[src/rtl/mem_access_unit.sv]
// Load/store unit in front of data_mem: one request at a time, byte-store
// read-modify-write, load lane select/extension and a valid/ready response.
module mem_access_unit #(
  parameter int ADDR_W = 16,
  parameter int RD_LAT = 1
) (
  input  logic              clk,
  input  logic              rst_n,
  input  logic              req_valid,
  output logic              req_ready,
  input  logic              req_write,
  input  logic              req_byte,
  input  logic              req_signed,
  input  logic [ADDR_W-1:0] req_addr,
  input  logic [15:0]       req_wdata,
  output logic              resp_valid,
  input  logic              resp_ready,
  output logic [15:0]       resp_rdata,
  output logic              resp_err,
  output logic [ADDR_W-1:0] mem_address,
  output logic              MemWrite,
  output logic [15:0]       mem_writeData,
  input  logic [15:0]       mem_readData
);

  typedef enum logic [1:0] {IDLE, RD, WR, RESP} state_e;

  localparam logic [1:0] LAST_CNT = 2'(RD_LAT - 1);

  state_e            state_q, state_d;
  logic [ADDR_W-1:0] addr_q, addr_d;
  logic              write_q, write_d;
  logic              byte_q, byte_d;
  logic              signed_q, signed_d;
  logic              lane_q, lane_d;
  logic [15:0]       wdata_q, wdata_d;
  logic [15:0]       rdata_q, rdata_d;
  logic              err_q, err_d;
  logic [1:0]        cnt_q, cnt_d;
  logic              accept;
  logic [7:0]        lane_byte;

  assign req_ready     = (state_q == IDLE) && rst_n;
  assign accept        = req_valid && req_ready;
  assign resp_valid    = (state_q == RESP);
  assign MemWrite      = (state_q == WR);
  assign mem_address   = addr_q;
  assign mem_writeData = wdata_q;
  assign resp_rdata    = rdata_q;
  assign resp_err      = err_q;
  assign lane_byte     = lane_q ? mem_readData[15:8] : mem_readData[7:0];

  always_comb begin
    state_d  = state_q;
    addr_d   = addr_q;
    write_d  = write_q;
    byte_d   = byte_q;
    signed_d = signed_q;
    lane_d   = lane_q;
    wdata_d  = wdata_q;
    rdata_d  = rdata_q;
    err_d    = err_q;
    cnt_d    = cnt_q;
    case (state_q)
      IDLE: begin
        if (accept) begin
          write_d  = req_write;
          byte_d   = req_byte;
          signed_d = req_signed;
          lane_d   = req_addr[0];
          cnt_d    = '0;
          rdata_d  = '0;
          err_d    = 1'b0;
          // Misaligned word accesses answer immediately and never touch memory.
          if (!req_byte && req_addr[0]) begin
            err_d   = 1'b1;
            state_d = RESP;
          end else begin
            addr_d  = req_addr >> 1;
            wdata_d = req_wdata;
            state_d = (req_write && !req_byte) ? WR : RD;
          end
        end
      end
      RD: begin
        if (cnt_q == LAST_CNT) begin
          if (write_q) begin
            wdata_d = lane_q ? {wdata_q[7:0], mem_readData[7:0]}
                             : {mem_readData[15:8], wdata_q[7:0]};
            state_d = WR;
          end else begin
            rdata_d = byte_q ? {{8{signed_q & lane_byte[7]}}, lane_byte}
                             : mem_readData;
            state_d = RESP;
          end
        end else begin
          cnt_d = cnt_q + 2'd1;
        end
      end
      WR:   state_d = RESP;
      RESP: if (resp_ready) state_d = IDLE;
      default: state_d = IDLE;
    endcase
  end

  always_ff @(posedge clk) begin
    if (!rst_n) begin
      state_q  <= IDLE;
      addr_q   <= '0;
      write_q  <= 1'b0;
      byte_q   <= 1'b0;
      signed_q <= 1'b0;
      lane_q   <= 1'b0;
      wdata_q  <= '0;
      rdata_q  <= '0;
      err_q    <= 1'b0;
      cnt_q    <= '0;
    end else begin
      state_q  <= state_d;
      addr_q   <= addr_d;
      write_q  <= write_d;
      byte_q   <= byte_d;
      signed_q <= signed_d;
      lane_q   <= lane_d;
      wdata_q  <= wdata_d;
      rdata_q  <= rdata_d;
      err_q    <= err_d;
      cnt_q    <= cnt_d;
    end
  end

endmodule

[config.mk]
export PLATFORM = asap7
export DESIGN_NAME = mem_access_unit
export DESIGN_NICKNAME = d
export VERILOG_FILES = /design/src/rtl/mem_access_unit.sv
export SDC_FILE = /design/constraint.sdc
export NUM_CORES = 1
export LEC_CHECK = 0
export BUFFER_PORTS_ARGS = -buffer_cell BUFx2_ASAP7_75t_R
export CORE_AREA = 1.2 1.2 12.2 9.7
export CORNER = BC
export CTS_CLUSTER_DIAMETER = 8
export DETAILED_ROUTE_END_ITERATION = 8
export DIE_AREA = 0 0 13.4 10.9
export PLACE_DENSITY = 0.81
export SYNTH_ARGS = -nofsm -noshare
export SYNTH_HDL_FRONTEND = slang
export SYNTH_SLANG_ARGS = --single-unit
[constraint.sdc]
# times in ps, capacitances in fF
create_clock -name clk -period 232 [get_ports clk]
set_input_delay 0 -clock clk [delete_from_list [all_inputs] [get_ports clk]]
set_output_delay 0 -clock clk [all_outputs]
set_load 5 [all_outputs]
[asap7_excerpts/config.mk]
# Some lines of asap7/config.mk
# A value set with ?= is a default, which the design's own settings replace.
export DONT_USE_CELLS          = *x1p*_ASAP7* *xp*_ASAP7*
export DONT_USE_CELLS          += SDF* ICG*
export IO_PLACER_H             ?= M4
export IO_PLACER_V             ?= M5
export MIN_ROUTING_LAYER       ?= M2
export MIN_CLK_ROUTING_LAYER   ?= M4
export MAX_ROUTING_LAYER       ?= M7
[asap7_excerpts/tech.lef]
# Some lines of asap7/lef/asap7_tech_1x_201209.lef
LAYER M1
  TYPE ROUTING ;
  DIRECTION VERTICAL ;
  PITCH 0.036 ;
  WIDTH 0.018 ;
END M1
LAYER M2
  TYPE ROUTING ;
  DIRECTION HORIZONTAL ;
  WIDTH 0.018 ;
  PITCH 0.045 0.036 ;
END M2
LAYER M3
  TYPE ROUTING ;
  DIRECTION VERTICAL ;
  PITCH 0.036 ;
  WIDTH 0.018 ;
END M3
LAYER M4
  TYPE ROUTING ;
  DIRECTION HORIZONTAL ;
  PITCH 0.048 ;
  WIDTH 0.024 ;
END M4
LAYER M5
  TYPE ROUTING ;
  DIRECTION VERTICAL ;
  PITCH 0.048 ;
  WIDTH 0.024 ;
END M5
LAYER M6
  TYPE ROUTING ;
  DIRECTION HORIZONTAL ;
  PITCH 0.064 ;
  WIDTH 0.032 ;
END M6
LAYER M7
  TYPE ROUTING ;
  DIRECTION VERTICAL ;
  PITCH 0.064 ;
  WIDTH 0.032 ;
  TYPE ROUTING ;
  DIRECTION VERTICAL ;
END M7
# Some lines of asap7/lef/asap7sc7p5t_28_R_1x_220121a.lef
SITE asap7sc7p5t
  CLASS CORE ;
  SIZE 0.054 BY 0.270 ;
END asap7sc7p5t
[asap7_excerpts/setRC.tcl]
# Some lines of asap7/setRC.tcl
# kohm/um and fF/um, for estimates until the routed wires are extracted.
set_layer_rc -layer M2 -resistance 4.62311E-02 -capacitance 1.84542E-01
set_layer_rc -layer M3 -resistance 3.63251E-02 -capacitance 1.53955E-01
set_layer_rc -layer M4 -resistance 2.03083E-02 -capacitance 1.89434E-01
set_layer_rc -layer M5 -resistance 1.93005E-02 -capacitance 1.71593E-01
set_layer_rc -layer M6 -resistance 1.18619E-02 -capacitance 1.76146E-01
set_layer_rc -layer M7 -resistance 1.25311E-02 -capacitance 1.47030E-01
set_wire_rc -signal -resistance 3.23151E-02 -capacitance 1.73323E-01
set_wire_rc -clock -resistance 5.13971E-02 -capacitance 1.44549E-01
[asap7_excerpts/cells.lib]
/* Excerpt of the cell library that the flow read, with its values unchanged. It holds, for a
   selection of cell families, the type with the most instances after synthesis of the first run. It
   also covers part of the worst setup path after synthesis of the first run. Some of that path's
   arcs have their delay table, with only the index points near the path's slews and loads. Where
   several tables fit an arc's edges, the slowest sets its delay; tables that set no delay on this
   path are left out. Units and nominal conditions, the same in each file, are given once. Other
   cells, attributes and tables are omitted. */
/* asap7/lib/NLDM/asap7sc7p5t_AO_RVT_FF_nldm_211120.lib.gz */
library (asap7sc7p5t_AO_RVT_FF_nldm_211120) {
  delay_model : table_lookup;
  capacitive_load_unit (1,ff);
  leakage_power_unit : "1pW";
  time_unit : "1ps";
  voltage_unit : "1V";
  nom_temperature : 0;
  nom_voltage : 0.77;
  operating_conditions (PVT_0P77V_0C) {
    process : 1;
    temperature : 0;
    voltage : 0.77;
  }
  lu_table_template (delay_template_7x7_x1) {
    variable_1 : input_net_transition;
    variable_2 : total_output_net_capacitance;
  }
  cell (AO21x1_ASAP7_75t_R) {
    area : 0.08748;
    leakage_power () {
      value : 82.0151;
    }
    pin (Y) {
      direction : output;
      function : "(A1 * A2) + (B)";
      max_capacitance : 46.08;
    }
    pin (A1) {
      direction : input;
      capacitance : 0.620008;
    }
    pin (A2) {
      direction : input;
      capacitance : 0.634173;
    }
    pin (B) {
      direction : input;
      capacitance : 0.634463;
    }
  }
  cell (AO31x2_ASAP7_75t_R) {
    area : 0.23328;
    pin (Y) {
      direction : output;
      function : "(A1 * A2 * A3) + (B)";
      max_capacitance : 92.16;
      timing () {
        related_pin : "B";
        timing_sense : positive_unate;
        timing_type : combinational;
        when : "(A1 * A2 * !A3)";
        cell_rise (delay_template_7x7_x1) {
          index_1 ("10, 20, 40, 80");
          index_2 ("5.76, 11.52, 23.04");
          values ( \
            "26.1829, 34.3982, 49.8487", \
            "29.1588, 37.3677, 52.8359", \
            "34.1653, 42.4653, 57.9434", \
            "41.4188, 49.8346, 65.5148" \
          );
        }
      }
    }
    pin (A1) {
      direction : input;
      capacitance : 1.23661;
    }
    pin (A2) {
      direction : input;
      capacitance : 1.15767;
    }
    pin (A3) {
      direction : input;
      capacitance : 1.1476;
    }
    pin (B) {
      direction : input;
      capacitance : 0.995971;
    }
  }
}
/* asap7/lib/NLDM/asap7sc7p5t_INVBUF_RVT_FF_nldm_220122.lib.gz */
library (asap7sc7p5t_INVBUF_RVT_FF_nldm_211120) {
  lu_table_template (delay_template_7x7_x1) {
    variable_1 : input_net_transition;
    variable_2 : total_output_net_capacitance;
  }
  cell (BUFx2_ASAP7_75t_R) {
    area : 0.0729;
    leakage_power () {
      value : 86.9786;
    }
    pin (Y) {
      direction : output;
      function : "A";
      max_capacitance : 92.16;
    }
    pin (A) {
      direction : input;
      capacitance : 0.577042;
    }
  }
  cell (BUFx6f_ASAP7_75t_R) {
    area : 0.1458;
    pin (Y) {
      direction : output;
      function : "A";
      max_capacitance : 184.32;
      timing () {
        related_pin : "A";
        timing_sense : positive_unate;
        timing_type : combinational;
        cell_rise (delay_template_7x7_x1) {
          index_1 ("20, 40");
          index_2 ("5.76, 11.52, 23.04");
          values ( \
            "17.0001, 19.9247, 25.3504", \
            "20.5212, 23.5191, 28.9429" \
          );
        }
      }
    }
    pin (A) {
      direction : input;
      capacitance : 1.33316;
    }
  }
  cell (INVx1_ASAP7_75t_R) {
    area : 0.04374;
    leakage_power () {
      value : 32.6162;
    }
    pin (Y) {
      direction : output;
      function : "!A";
      max_capacitance : 46.08;
    }
    pin (A) {
      direction : input;
      capacitance : 0.683716;
    }
  }
}
/* asap7/lib/NLDM/asap7sc7p5t_OA_RVT_FF_nldm_211120.lib.gz */
library (asap7sc7p5t_OA_RVT_FF_nldm_211120) {
  lu_table_template (delay_template_7x7_x1) {
    variable_1 : input_net_transition;
    variable_2 : total_output_net_capacitance;
  }
  cell (OA21x2_ASAP7_75t_R) {
    area : 0.10206;
    leakage_power () {
      value : 118.393;
    }
    pin (Y) {
      direction : output;
      function : "(A1 * B) + (A2 * B)";
      max_capacitance : 92.16;
      timing () {
        related_pin : "A1";
        timing_sense : positive_unate;
        timing_type : combinational;
        cell_rise (delay_template_7x7_x1) {
          index_1 ("10, 20");
          index_2 ("1.44, 2.88");
          values ( \
            "17.2546, 19.8084", \
            "20.0816, 22.6091" \
          );
        }
      }
    }
    pin (A1) {
      direction : input;
      capacitance : 0.618357;
    }
    pin (A2) {
      direction : input;
      capacitance : 0.64849;
    }
    pin (B) {
      direction : input;
      capacitance : 0.636321;
    }
  }
}
/* asap7/lib/NLDM/asap7sc7p5t_SIMPLE_RVT_FF_nldm_211120.lib.gz */
library (asap7sc7p5t_SIMPLE_RVT_FF_nldm_250407) {
  lu_table_template (delay_template_7x7) {
    variable_1 : input_net_transition;
    variable_2 : total_output_net_capacitance;
  }
  cell (AND4x2_ASAP7_75t_R) {
    area : 0.11664;
    pin (Y) {
      direction : output;
      function : "(A * B * C * D)";
      max_capacitance : 92.16;
      timing () {
        related_pin : "B";
        timing_sense : positive_unate;
        timing_type : combinational;
        cell_rise (delay_template_7x7) {
          index_1 ("10, 20");
          index_2 ("1.44, 2.88, 5.76");
          values ( \
            "26.0284, 29.3006, 34.6245", \
            "28.0405, 31.3066, 36.6259" \
          );
        }
      }
    }
    pin (A) {
      direction : input;
      capacitance : 0.656848;
    }
    pin (B) {
      direction : input;
      capacitance : 0.613642;
    }
    pin (C) {
      direction : input;
      capacitance : 0.611367;
    }
    pin (D) {
      direction : input;
      capacitance : 0.629098;
    }
  }
  cell (AND5x2_ASAP7_75t_R) {
    area : 0.2916;
    pin (Y) {
      direction : output;
      function : "(A * B * C * D * E)";
      max_capacitance : 368.64;
      timing () {
        related_pin : "C";
        timing_sense : positive_unate;
        timing_type : combinational;
        cell_rise (delay_template_7x7) {
          index_1 ("10, 20, 40");
          index_2 ("5.76, 11.52");
          values ( \
            "35.4677, 44.536", \
            "37.1542, 46.2272", \
            "39.9839, 49.1504" \
          );
        }
      }
    }
    pin (A) {
      direction : input;
      capacitance : 1.08663;
    }
    pin (B) {
      direction : input;
      capacitance : 1.0386;
    }
    pin (C) {
      direction : input;
      capacitance : 1.07039;
    }
    pin (D) {
      direction : input;
      capacitance : 1.03709;
    }
    pin (E) {
      direction : input;
      capacitance : 1.02537;
    }
  }
}
/* asap7/lib/NLDM/asap7sc7p5t_SEQ_RVT_FF_nldm_220123.lib */
library (asap7sc7p5t_SEQ_RVT_FF_nldm_220123) {
  lu_table_template (delay_template_7x7) {
    variable_1 : input_net_transition;
    variable_2 : total_output_net_capacitance;
  }
  cell (DFFHQNx1_ASAP7_75t_R) {
    area : 0.2916;
    leakage_power () {
      value : 150.698;
    }
    pin (QN) {
      direction : output;
      function : "IQN";
      max_capacitance : 46.08;
      timing () {
        related_pin : "CLK";
        timing_sense : non_unate;
        timing_type : rising_edge;
        cell_rise (delay_template_7x7) {
          index_1 ("5, 10");
          index_2 ("1.44, 2.88");
          values ( \
            "37.0862, 42.5329", \
            "38.6193, 44.0722" \
          );
        }
      }
    }
    pin (CLK) {
      direction : input;
      capacitance : 0.52201;
    }
    pin (D) {
      direction : input;
      capacitance : 0.62135;
    }
    ff (IQN,IQNN) {
      clocked_on : "CLK";
      next_state : "!D";
    }
  }
}
## Yosys cells after proc, flatten, opt, wreduce, memory -nomap -nowiden

Cells that the tools add are included.

- Flip-flop bits (word level): 56
- Input port bits: 55
- Output and inout bits: 52

- $add $sub $neg: 1
- Eq/ne operators: 11
- Muxes and demuxes: 23
- Bitwise logic cells: 2
- Reduce and logical (&&, ||, !) cells: 15

Operators by type and width:

| cell | number |
|---|---|
| 2-to-1 mux 16 bit | 9 |
| one-hot mux 16 bit (2 select lines) | 2 |
| 2-to-1 mux 2 bit | 7 |
| != test 2 bit, second input constant | 7 |
| AND reduction 3 bit | 3 |
| 2-to-1 mux 8 bit | 1 |
| one-hot mux 2 bit (4 select lines) | 1 |
| AND reduction 6 bit | 1 |
| AND reduction 5 bit | 1 |
| equality test 2 bit, second input constant | 2 |
| logical AND 1 bit | 4 |
| logical NOT 2 bit | 2 |
| one-hot mux 2 bit (2 select lines) | 1 |
| AND reduction 4 bit | 1 |
| adder 2 x 1 -> 2 bit, second input constant | 1 |
| equality test 2 x 1 -> 1 bit, second input constant | 1 |
| 2-to-1 mux 1 bit | 2 |
| != test 2 x 1 -> 1 bit, second input constant | 1 |
| AND reduction 2 bit | 1 |
| nonzero test 2 bit | 1 |
| AND 1 bit | 1 |
| logical NOT 1 bit | 1 |
| inverter 1 bit | 1 |

## Logic depth before layout (Yosys ltp)

Gate-level depths: netlist of the first run.

- Word-level depth: 6
- Mapped depth: 7

## Worst setup path before layout of the first run

OpenSTA, ideal clock, no wires.

- Kind: flip-flop to flip-flop
- From: reg state_q[0]
- To: reg wdata_q[12] (netlist: mem_writeData[12])
- Setup time: 15.1 ps
- Arrival: 185.5 ps
- Data required time: 216.9 ps
- Slack: 31.4 ps
- Stages on the path, launching flop included: 7
- Path buffers: 2
- Clock period less this slack: 200.6 ps
- Cell sequence: DFFHQNx1 > BUFx6f > AND4x2 > AO31x2 > BUFx6f > AND5x2 > OA21x2

- Cells in the longest elaborated chain, start to end: 5

Ends and longest elaborated chain:

| what | RTL line | RTL |
|---|---|---|
| from (decl) | 30 | `state_e state_q, state_d;` |
| from (signal assigned) | 119 | `state_q <= state_d;` |
| logical NOT 2 bit | 43, 64 |  |
| logical AND 1 bit | 43 | `assign req_ready = (state_q == IDLE) && rst_n;` |
| logical AND 1 bit | 44 | `assign accept = req_valid && req_ready;` |
| != test 2 bit (no line) | - |  |
| AND reduction 5 bit (no line) | - |  |
| to (signal assigned) | 125 | `wdata_q <= wdata_d;` |
| to (decl) | 36 | `logic [15:0] wdata_q, wdata_d;` |

Parallel ways exist; a longest one is shown, timed or not.
A chain may end at the register's enable or synchronous reset.

## Final worst setup path of the first run

- From: reg state_q[0]
- To: reg addr_q[7] (netlist: mem_address[7])

- Cells in the longest elaborated chain, start to end: 4

Ends and longest elaborated chain:

| what | RTL line | RTL |
|---|---|---|
| logical NOT 2 bit (*) | 43, 64 |  |
| logical AND 1 bit | 43 |  |
| logical AND 1 bit | 44 |  |
| AND reduction 3 bit (no line) (*) | - |  |
| to (signal assigned) | 120 | `addr_q <= addr_d;` |
| to (decl) | 31 | `logic [ADDR_W-1:0] addr_q, addr_d;` |

Every way passes the cells marked *; elsewhere a longest branch is shown, timed or not.

## The excerpt's cells in the synthesized netlist of the first run

Instances and area:

| library cell | number | total area (µm²) |
|---|---|---|
| INVx1 | 59 | 2.581 |
| DFFHQNx1 | 56 | 16.330 |
| OA21x2 | 35 | 3.572 |
| AO21x1 | 33 | 2.887 |
| BUFx2 | 31 | 2.260 |
| AO31x2 | 9 | 2.100 |
| BUFx6f | 2 | 0.292 |
| AND5x2 | 1 | 0.292 |
| AND4x2 | 1 | 0.117 |
| types not in the excerpt (20) | 153 | 16.680 |
| total | 380 | 47.108 |

## Cell delays on the worst setup path before layout of the first run

OpenSTA, ideal clock, no wires.

- Kind: flip-flop to flip-flop
- Launch clock arrival: 0.0 ps

Arcs:

| library cell | timing arc | edge in and out | slew at the input (ps) | output load (fF) | cell delay (ps) | arrival at the output (ps) |
|---|---|---|---|---|---|---|
| DFFHQNx1 | CLK -> QN | rise -> rise | 0.0 | 2.02 | 37.7 | 37.7 |
| BUFx6f | A -> Y | rise -> rise | 20.8 | 7.02 | 17.8 | 55.5 |
| AND4x2 | B -> Y | rise -> rise | 10.7 | 5.48 | 34.3 | 89.8 |
| AO31x2 | B -> Y | rise -> rise | 24.3 | 6.23 | 30.9 | 120.7 |
| BUFx6f | A -> Y | rise -> rise | 23.6 | 11.71 | 20.7 | 141.3 |
| AND5x2 | C -> Y | rise -> rise | 15.5 | 0.61 | 28.3 | 169.6 |
| OA21x2 | A1 -> Y | rise -> rise | 10.3 | 0.62 | 15.9 | 185.5 |

- Arrival: 185.5 ps
- Data required time: 216.9 ps
- Slack: 31.4 ps

==> key figures, run 1 <==
Setup path
  • Slowest stage delay, CP: a little under 50 ps
  • Critical Path Start Type: flip-flop
  • Setup CP Type: reg -> reg
  • Most used cell, CP: BUFx3
  • FF-to-FF setup slack: ~18 ps
  • Arr. time, crit path: 252 ps
  • Worst Path Max Fanout: 31
  • CP bufs+invs: 3
  • Critical Path RT: between 200 and 300 ps
  • Slowest CP cell: DFFHQNx1
  • CP top delay family: buffers and inverters
  • Crit. End Element: flip-flop
  • Worst path cell trace: AND4x2 > BUFx3 > OAI21x1 > BUFx3 > NAND2x1 > OA211x2 > BUFx2

Synthesis
  • Sequential area share after synthesis: between 30% and 40%
  • Ys Warns: 1
  • Post-Synthesis Cells: between 300 and 400
  • Syn avg cell area: 0.124 um2
  • Mapped Nets: 435
  • Cell variety after synth: 29
  • Seq cells post-synth: 56
  • Post-Synthesis Cell Area: approximately 47 um2

STA
  • Fin. Hold Viols: 0
  • Final period demand of the worst path: 214 ps
  • Setup violators final: 0
  • Worst slew pin tran: ~93 ps
  • FMAX: around 4.7 GHz
  • Worst Skew: roughly 3.0 ps
  • Slew Limit Fails: 0
  • Final period util: between 90% and 100%
  • RSZ-0062 raised after global routing: no
  • Slew margin rel.: between 70% and 80%
  • TNS Setup: 0 ps

Final layout
  • Fin cells: 638
  • Nets: 632
  • Final core utilization: 72.1%
  • Final Cell Area: 63.7 um2
  • Layout overhead on the synthesized area: 35.3%
  • Share of cells above drive strength 1: between 50% and 60%
  • ANT cells: 0

Pwr
  • Power density over the cells: 17100 nW/um2
  • Power share of the clock group: 17.8%
  • Switching Fraction: 36.1%
  • Psw: 395 uW
  • Logic pwr share: 42.0%
  • Worst VDD drop: 6.76 mV
  • Cell Int Power: 698 uW
  • Sequential fraction of design power: 40.2%
  • Leakage: slightly below 40 nW

Placed design
  • GP Congestion: 0.545
  • Placed Area: between 50 and 60 um2
  • Inst Count DP: approximately 520
  • Placed wire-length estimate: 876 um
  • Port Buffer Count: 105

Clocking
  • Clock Latency Late Sink: 45 ps
  • CTS Buf Count: 5
  • Worst-path clk slew: 24 ps
  • Root buffer cell: BUFx4
  • Post-CTS sizing: 0
  • CTS Sinks: 56
  • Max Buffers Root-to-Sink: 2
  • CTS tree: built
  • H-Tree Depth: 2

Die
  • Die Width: 13.4 um
  • I/O pin cnt: 107
  • Die area: 146 um2
  • Num rows: 30
  • Die height: about 11 um
  • Initial Util: between 50% and 60%
  • Core area: 88.4 um2

Routing
  • DRC viols: 0
  • Final WL: 1300 um
  • Drt first-iter violations: around 180
  • DR vias/cell: just over 7
  • Iteration count of the initial detailed-routing pass: 4
  • Via Count: 4537
  • ANT nets after route: 0
  • Wire length per cell: about 2.0 um

Job
  • Max-cap violations: 0

Global route
  • Pin count of the biggest net entering global routing: 56
  • GR Util All Layers: 10.7%
  • GR Overflow Total: 0
  • Vias in the first global route: between 4000 and 5000
  • First-pass GRT wire length: a little over 2000 um

Min path
  • HP Class: in -> reg

Outcome
  • Status: completed
timing repair:
action | CTS | global route
endpoints found under the hold margin | 53 | 1
setup buffers | 0 | 0
hold buffers | 105 | 1
power by group through the flow:
stage,sequential (mW),combinational (mW),clock [mW]
finish,0.439,0.459,0.194
global route,0.441,0.475,0.203
CTS,0.439,0.452,0.195
detailed placement,0.454,0.406,0
global placement,0.453,0.402,0
floorplan,0.449,0.332,0
Yosys cell counts (all sizes together):
library cell / n / area, um2
INV: 59 / 2.58
DFFHQN: 56 / 16.3
OA21: 35 / 3.57
BUF: 34 / 2.64
AO21: 33 / 2.89
OA211: 26 / 3.03
NAND2: 21 / 1.84
AND4: 18 / 1.85
AO32: 15 / 1.75
AND2: 14 / 1.22
NOR2: 11 / 0.962
AND3: 9 / 0.787
AO31: 9 / 2.10
OR4: 9 / 0.919
AND5: 8 / 1.11
OA31: 8 / 1.75
OAI21: 4 / 0.467
OR3: 4 / 0.350
AO221: 1 / 0.146
AOI211: 1 / 0.175
AOI221: 1 / 0.204
NAND3: 1 / 0.160
OA22: 1 / 0.146
OR2: 1 / 0.0875
TIELO: 1 / 0.0437
worst paths after layout:
check	from	endpoint	cells past startpoint
max reg2reg	state_q[0]$_SDFFE_PN0P_	mem_address[7]$_SDFFE_PN0P_	7
min	mem_readData[2]	mem_writeData[2]$_SDFFE_PN0P_	4
min reg2reg	resp_rdata[9]$_SDFFE_PN0P_	resp_rdata[9]$_SDFFE_PN0P_	2
max	state_q[0]$_SDFFE_PN0P_	mem_address[7]$_SDFFE_PN0P_	7
worst register-to-register path, delay by kind of cell, from the launching register on:
kind	cells	stage delay (ps)
compound gates	2	33
buf+inv	3	64
flops	1	50
simple gates	2	60
through the flow:
step	hold WS (ps)	total power, mW	worst slack, ps
2_1_floorplan	1.17	0.781	31.4
3_3_place_gp	16.0	0.856	29.0
3_5_place_dp	16.1	0.860	24.1
4_1_cts	0.0252	1.09	24.9
5_1_grt	0.0965	1.12	14.4
6_report	0.365	1.09	17.7
area by class of cell:
| class | instances | area (um2) |
|---|---|---|
| Clock inverter | 2 | 0.175 |
| Clock buffer | 6 | 0.627 |
| Fill cell | 422 | 24.6 |
| Sequential cell | 56 | 16.3 |
| Inverter | 59 | 2.58 |
| Timing Repair Buffer | 224 | 16.7 |
| Multi-Input combinational cell | 230 | 25.5 |
| Tap cell | 60 | 1.75 |
| Tie cell | 1 | 0.0437 |
cell families (layout without fill, tap and decap cells):
logic type	Yosys count	count (layout)	synth area share [%]
simple gates	96	96	19.7
flops	56	56	34.7
compound gates	134	134	34.4
buf+inv	93	291	11.1
other cells	1	1	0.0929
sequential cells by signal (all words and copies together), names as in the netlist:
name,cells
write_q,1
resp_err,1
byte_q,1
state_q,2
lane_q,1
mem_writeData,16
cnt_q,2
resp_rdata,16
signed_q,1
mem_address,15
cells in the final DEF, fill, tap and decap left out, types with 3 or more instances in the layout:
master / n
AND2x2: 14
AND3x1: 9
AND4x1: 17
AND5x1: 7
AO21x1: 33
AO31x2: 9
AO32x1: 15
BUFx2: 211
BUFx3: 10
BUFx4: 5
BUFx6f: 3
DFFHQNx1: 56
INVx1: 59
NAND2x1: 21
NOR2x1: 11
OA211x2: 26
OA21x2: 35
OA31x2: 8
OAI21x1: 4
OR3x1: 4
OR4x1: 9
routing by layer:
| layer | routed length (um) | global-route usage [%] | vias to the layer above |
|---|---|---|---|
| M7 | 0 | 0 | - |
| M6 | 0 | 0 | 0 |
| M5 | 77 | 4.16 | 0 |
| M4 | 169 | 3.07 | 80 |
| M3 | 592 | 20.0 | 373 |
| M2 | 464 | 24.7 | 2341 |
| M1 | - | - | 1743 |
Note: power is estimated with default switching activity, not from simulation.
==> run 2: changes to the inputs <==
--- a/config.mk
+++ b/config.mk
@@ -12,6 +12,7 @@
 export DETAILED_ROUTE_END_ITERATION = 8
 export DIE_AREA = 0 0 13.4 10.9
 export PLACE_DENSITY = 0.81
+export REMOVE_ABC_BUFFERS = 1
 export SYNTH_ARGS = -nofsm -noshare
 export SYNTH_HDL_FRONTEND = slang
 export SYNTH_SLANG_ARGS = --single-unit
==> run 2 against run 1 <==
Net effect:
- via count fell by 0.71%
- non-clock buffer count fell by 5
- maximum frequency fell by 2.4%
- clock power rose by 12%
- sequential share of layout area rose by 0.10 points
- hold slack improved by 0.20 ps
- worst setup slack got worse by 5.2 ps
- clock skew barely moved
- largest cell class unchanged
==> key figures, run 2 (synthesis results as in run 1) <==
Final layout
  • Layout overhead on the synthesized area: 34.7%
  • Share of cells above drive strength 1: 56.4% (-0.38 points)
  • Final core utilization: 71.8% (-0.28 points)
  • Most frequent cells in the layout: 209 x BUFx2, 59 x INVx1, 56 x DFFHQNx1
  • Most common cell after layout, fill and taps aside: BUFx2
  • Final Cell Area: 63.5 um2 (-0.39%)
  • Nets: 627 (-0.79%)
  • Fin cells: 633 (-0.78%)
  • FILL cells: 436 (+3.3%)
  • ANT cells: 0 (unchanged)

Routing
  • Iteration count of the initial detailed-routing pass: 4 (unchanged)
  • Drt first-iter violations: 76 (-58%)
  • Final WL: 1280 um (-1.5%)
  • ANT nets after route: 0 (unchanged)
  • Via Count: 4505 (-0.71%)
  • Wire length per cell: 2.03 um (-0.68%)
  • DR vias/cell: 7.12 (about the same)
  • DRC viols: 0 (unchanged)

Pwr
  • Total power: 1.11 mW (+1.8%)
  • Leakage: 39.0 nW (-0.32%)
  • Worst VDD drop: 8.30 mV (+23%)
  • Power density over the cells: 17500 nW/um2 (+2.2%)

STA
  • TNS Setup: 0 ps (unchanged)
  • Final period demand of the worst path: 220 ps (+5.25 ps)
  • RSZ-0062 raised after global routing: no
  • Worst slew pin tran: 96.0 ps (+2.91 ps)
  • Slew Limit Fails: 0 (unchanged)
  • Fin worst setup slack: 12.4 ps (-5.25 ps)
  • Setup violators final: 0 (unchanged)
  • Worst Skew: 3.03 ps (+0.0291 ps)
  • Fin. Hold Viols: 0 (unchanged)
  • Slew margin rel.: 70.0% (-0.91 points)
  • Final period util: 94.7% (+2.3 points)
  • FMAX: 4.55 GHz (-2.4%)
  • Final Hold Slack: 0.567 ps (+0.202 ps)

Die
  • Core area: 88.4 um2 (unchanged)
  • I/O pin cnt: 107 (unchanged)
  • Die Width: 13.4 um (unchanged)
  • Die area: 146 um2 (unchanged)
  • Die height: 10.9 um (unchanged)
  • Num rows: 30 (unchanged)
  • Initial Util: 53.3% (unchanged)

Placed design
  • Placed Area: 54.9 um2 (-0.48%)
  • GP Congestion: 0.631 (+16%)
  • Port Buffer Count: 105 (unchanged)
  • Inst Count DP: 521 (-0.57%)
  • Placed wire-length estimate: 891 um (+1.7%)
  • DP Worst Slack: 15.8 ps (-8.30 ps)

Clocking
  • Worst-path clk slew: 24 ps (about the same)
  • Max Buffers Root-to-Sink: 2 (unchanged)
  • Clock Latency Late Sink: 45 ps (about the same)
  • CTS Sinks: 56 (unchanged)
  • CTS tree: built
  • H-Tree Depth: 2 (unchanged)
  • Root buffer cell: BUFx4
  • CTS Buf Count: 5 (unchanged)
  • Post-CTS sizing: 0 (unchanged)

Global route
  • GR Overflow Total: 0 (unchanged)
  • Pin count of the biggest net entering global routing: 52 (-7.1%)
  • Vias in the first global route: 4201 (-0.64%)
  • GR Util All Layers: 10.4% (-0.24 points)
  • First-pass GRT wire length: 2000 um (-2.7%)

Setup path
  • Setup CP Type: reg -> reg
  • Critical Path Start Type: flip-flop
  • R2r worst-path depth: 5 (-2)
  • Critical Path RT: 271 ps (about the same)
  • Worst Path Max Fanout: 18 (-42%)
  • FF-to-FF setup slack: 12 ps (-5 ps)
  • Arr. time, crit path: 259 ps (+7 ps)
  • Crit. End Element: flip-flop

Outcome
  • Status: completed

Min path
  • HP Class: in -> reg
  • Hold path cells: 4 (unchanged)

Job
  • Max-cap violations: 0 (unchanged)
run 2: critical path, cell delays in order (launching register included):
cell      delay [ps]
DFFHQNx1          43
INVx1             33
BUFx6f            26
OAI21x1           33
NAND3x1           45
OA211x2           29
run 2: layer usage:
metal	track usage [%]	routed length, um
M2	22.3	443
M4	2.96	138
M5	3.85	76
M7	0	0
M3	21.3	625
M6	0	0
run 2: where the power goes:
group          internal (mW)  total [mW]  switching, mW
combinational          0.209       0.455          0.247
clock                 0.0896       0.218          0.128
sequential             0.417       0.439         0.0220
total                  0.715        1.11          0.397
run 2: cell type report:
class / instances / area, um2 / area share, %
Tie cell: 1 / 0.0437 / 0.0689
Clock buffer: 6 / 0.744 / 1.17
Tap cell: 60 / 1.75 / 2.76
Inverter: 59 / 2.58 / 4.07
Clock inverter: 2 / 0.219 / 0.345
Timing Repair Buffer: 219 / 16.3 / 25.7
Multi-Input combinational cell: 230 / 25.5 / 40.2
Sequential cell: 56 / 16.3 / 25.7
run 2: final timing paths:
kind	startpoint	end
setup reg to reg	state_q[0]$_SDFFE_PN0P_	mem_writeData[2]$_SDFFE_PN0P_
hold reg to reg	resp_rdata[9]$_SDFFE_PN0P_	resp_rdata[9]$_SDFFE_PN0P_
setup / recovery	state_q[0]$_SDFFE_PN0P_	mem_writeData[2]$_SDFFE_PN0P_
hold / removal	mem_readData[10]	resp_rdata[10]$_SDFFE_PN0P_
run 2: timing repair:
action,4_1_cts,5_1_grt
hold buffers,104,0
endpoints found under the hold margin,52,0
setup buffers,0,0
==> run 3: changes to the inputs <==
--- a/config.mk
+++ b/config.mk
@@ -5,7 +5,7 @@
 export SDC_FILE = /design/constraint.sdc
 export NUM_CORES = 1
 export LEC_CHECK = 0
-export BUFFER_PORTS_ARGS = -buffer_cell BUFx2_ASAP7_75t_R
+export BUFFER_PORTS_ARGS = -buffer_cell BUFx4_ASAP7_75t_R
 export CORE_AREA = 1.2 1.2 12.2 9.7
 export CORNER = BC
 export CTS_CLUSTER_DIAMETER = 8
==> run 3 against run 2 <==
Net effect:
- hold slack improved by 0.64 ps
- flip-flop and latch count did not move
- first-iteration DRC count up 88%
- die area unchanged
- utilization up 0.76 points
- count of clock-buffer cells in the layout unchanged
- critical path type unchanged
==> key figures, run 3 (synthesis results as in run 1) <==
STA
  • Worst Skew: 3.79 ps (+0.761 ps)
  • Final period util: 96.8% (+2.1 points)
  • FMAX: 4.45 GHz (-2.2%)
  • Fin. Hold Viols: 0 (unchanged)
  • Slew margin rel.: 75.8% (+5.7 points)
  • Setup violators final: 0 (unchanged)
  • Worst slew pin tran: 77.6 ps (-18.4 ps)
  • Final Hold Slack: 1.21 ps (+0.642 ps)
  • Slew Limit Fails: 0 (unchanged)
  • Final period demand of the worst path: 225 ps (+4.96 ps)
  • Fin worst setup slack: 7.44 ps (-4.96 ps)
  • TNS Setup: 0 ps (unchanged)
  • RSZ-0062 raised after global routing: no

Pwr
  • Worst VDD drop: 7.36 mV (-11%)
  • Leakage: 40.9 nW (+4.8%)
  • Total power: 1.13 mW (+1.2%)
  • Power density over the cells: 17600 nW/um2 (+0.18%)

Final layout
  • Fin cells: 600 (-5.2%)
  • Register area: 16.3 um2 (unchanged)
  • Nets: 594 (-5.3%)
  • Most frequent cells in the layout: 110 x BUFx4, 70 x BUFx2, 59 x INVx1
  • Final Cell Area: 64.1 um2 (+1.1%)
  • Share of cells above drive strength 1: 53.7% (-2.7 points)
  • Area of the multi-input gates: 25.5 um2 (unchanged)
  • Final core utilization: 72.6% (+0.76 points)
  • Layout overhead on the synthesized area: 36.1%
  • ANT cells: 0 (unchanged)
  • Most common cell after layout, fill and taps aside: BUFx4
  • FILL cells: 445 (+2.1%)

Placed design
  • Port Buffer Count: 105 (unchanged)
  • GP Congestion: 0.634 (+0.51%)
  • DP Worst Slack: 11.8 ps (-3.96 ps)
  • Inst Count DP: 522 (+0.19%)
  • Placed wire-length estimate: 901 um (+1.2%)
  • Placed Area: 58.1 um2 (+5.7%)

Global route
  • GR Util All Layers: 10.1% (-0.28 points)
  • Vias in the first global route: 4003 (-4.7%)
  • Pin count of the biggest net entering global routing: 39 (-25%)
  • GR Overflow Total: 0 (unchanged)
  • First-pass GRT wire length: 1940 um (-2.7%)

Routing
  • Drt first-iter violations: 143 (+88%)
  • ANT nets after route: 0 (unchanged)
  • Via Count: 4374 (-2.9%)
  • Final WL: 1250 um (-2.8%)
  • DRC viols: 0 (unchanged)
  • Wire length per cell: 2.08 um (+2.5%)
  • Iteration count of the initial detailed-routing pass: 4 (unchanged)
  • DR vias/cell: 7.29 (+2.4%)

Die
  • Die Width: 13.4 um (unchanged)
  • Core area: 88.4 um2 (unchanged)
  • Die area: 146 um2 (unchanged)
  • Num rows: 30 (unchanged)
  • Die height: 10.9 um (unchanged)
  • Initial Util: 53.3% (unchanged)
  • I/O pin cnt: 107 (unchanged)

Outcome
  • Status: completed

Setup path
  • Critical Path RT: 271 ps (about the same)
  • Setup CP Type: reg -> reg
  • Crit. End Element: flip-flop
  • Critical Path Start Type: flip-flop
  • Worst Path Max Fanout: 18 (unchanged)
  • Arr. time, crit path: 263 ps (+5 ps)

Min path
  • HP Class: in -> reg

Job
  • Max-cap violations: 0 (unchanged)

Clocking
  • CTS tree: built
  • CTS Buf Count: 5 (unchanged)
  • Root buffer cell: BUFx4
  • Worst-path clk slew: 25 ps (about the same)
  • CTS Sinks: 56 (unchanged)
  • H-Tree Depth: 2 (unchanged)
  • Post-CTS sizing: 0 (unchanged)
  • Max Buffers Root-to-Sink: 2 (unchanged)
  • Clock Latency Late Sink: 46 ps (about the same)
[run 3: cell count changes in the layout (fill, tap and decap cells not counted)]
cell	previous run	this run
BUFx2	209	70
BUFx4	5	110
BUFx3	7	8
[run 3: path summary, 6_finish.rpt]
check	startpoint	end	slack, ps	cells after the start
setup / recovery	state_q[0]$_SDFFE_PN0P_	mem_writeData[6]$_SDFFE_PN0P_	7	5
hold / removal	req_wdata[9]	mem_writeData[9]$_SDFFE_PN0P_	1	4
hold reg to reg	resp_rdata[13]$_SDFFE_PN0P_	resp_rdata[13]$_SDFFE_PN0P_	45	2
setup reg to reg	state_q[0]$_SDFFE_PN0P_	mem_writeData[6]$_SDFFE_PN0P_	7	5
[run 3: what timing repair did]
| item | 4_1_cts | 5_1_grt |
|---|---|---|
| endpoints found under the hold margin | 42 | 2 |
| hold buffers | 68 | 2 |
| setup buffers | 0 | 0 |
| setup endpoints to repair | 0 | 0 |
[run 3: worst max-delay path, stage by stage, from the launching register on]
cell,delay (ps)
DFFHQNx1,47
INVx1,34
BUFx6f,26
OAI21x1,32
NAND3x1,44
OA211x2,29
[run 3: cell type report]
cell class                      count  share of cell area [%]
Tie cell                            1                  0.0682
Multi-Input combinational cell    230                    39.8
Sequential cell                    56                    25.5
Timing Repair Buffer              186                    26.4
Clock inverter                      2                   0.341
Tap cell                           60                    2.73
Clock buffer                        6                    1.16
Inverter                           59                    4.02
[run 3: layer usage]
layer  vias to the layer above  share of wire [%]  track usage, %  routed length, um
M1                        1667                  -               -                  -
M2                        2258                 34            22.4                430
M3                         363                 48            20.1                602
M4                          86                 11            3.07                142
M5                           0                5.8            3.60                 73
M6                           0                  0               0                  0
M7                           -                  0               0                  0
[run 3: power breakdown]
group	switching [mW]	internal, mW
Sequential	0.0224	0.417
Combinational	0.241	0.227
Clock	0.129	0.0896
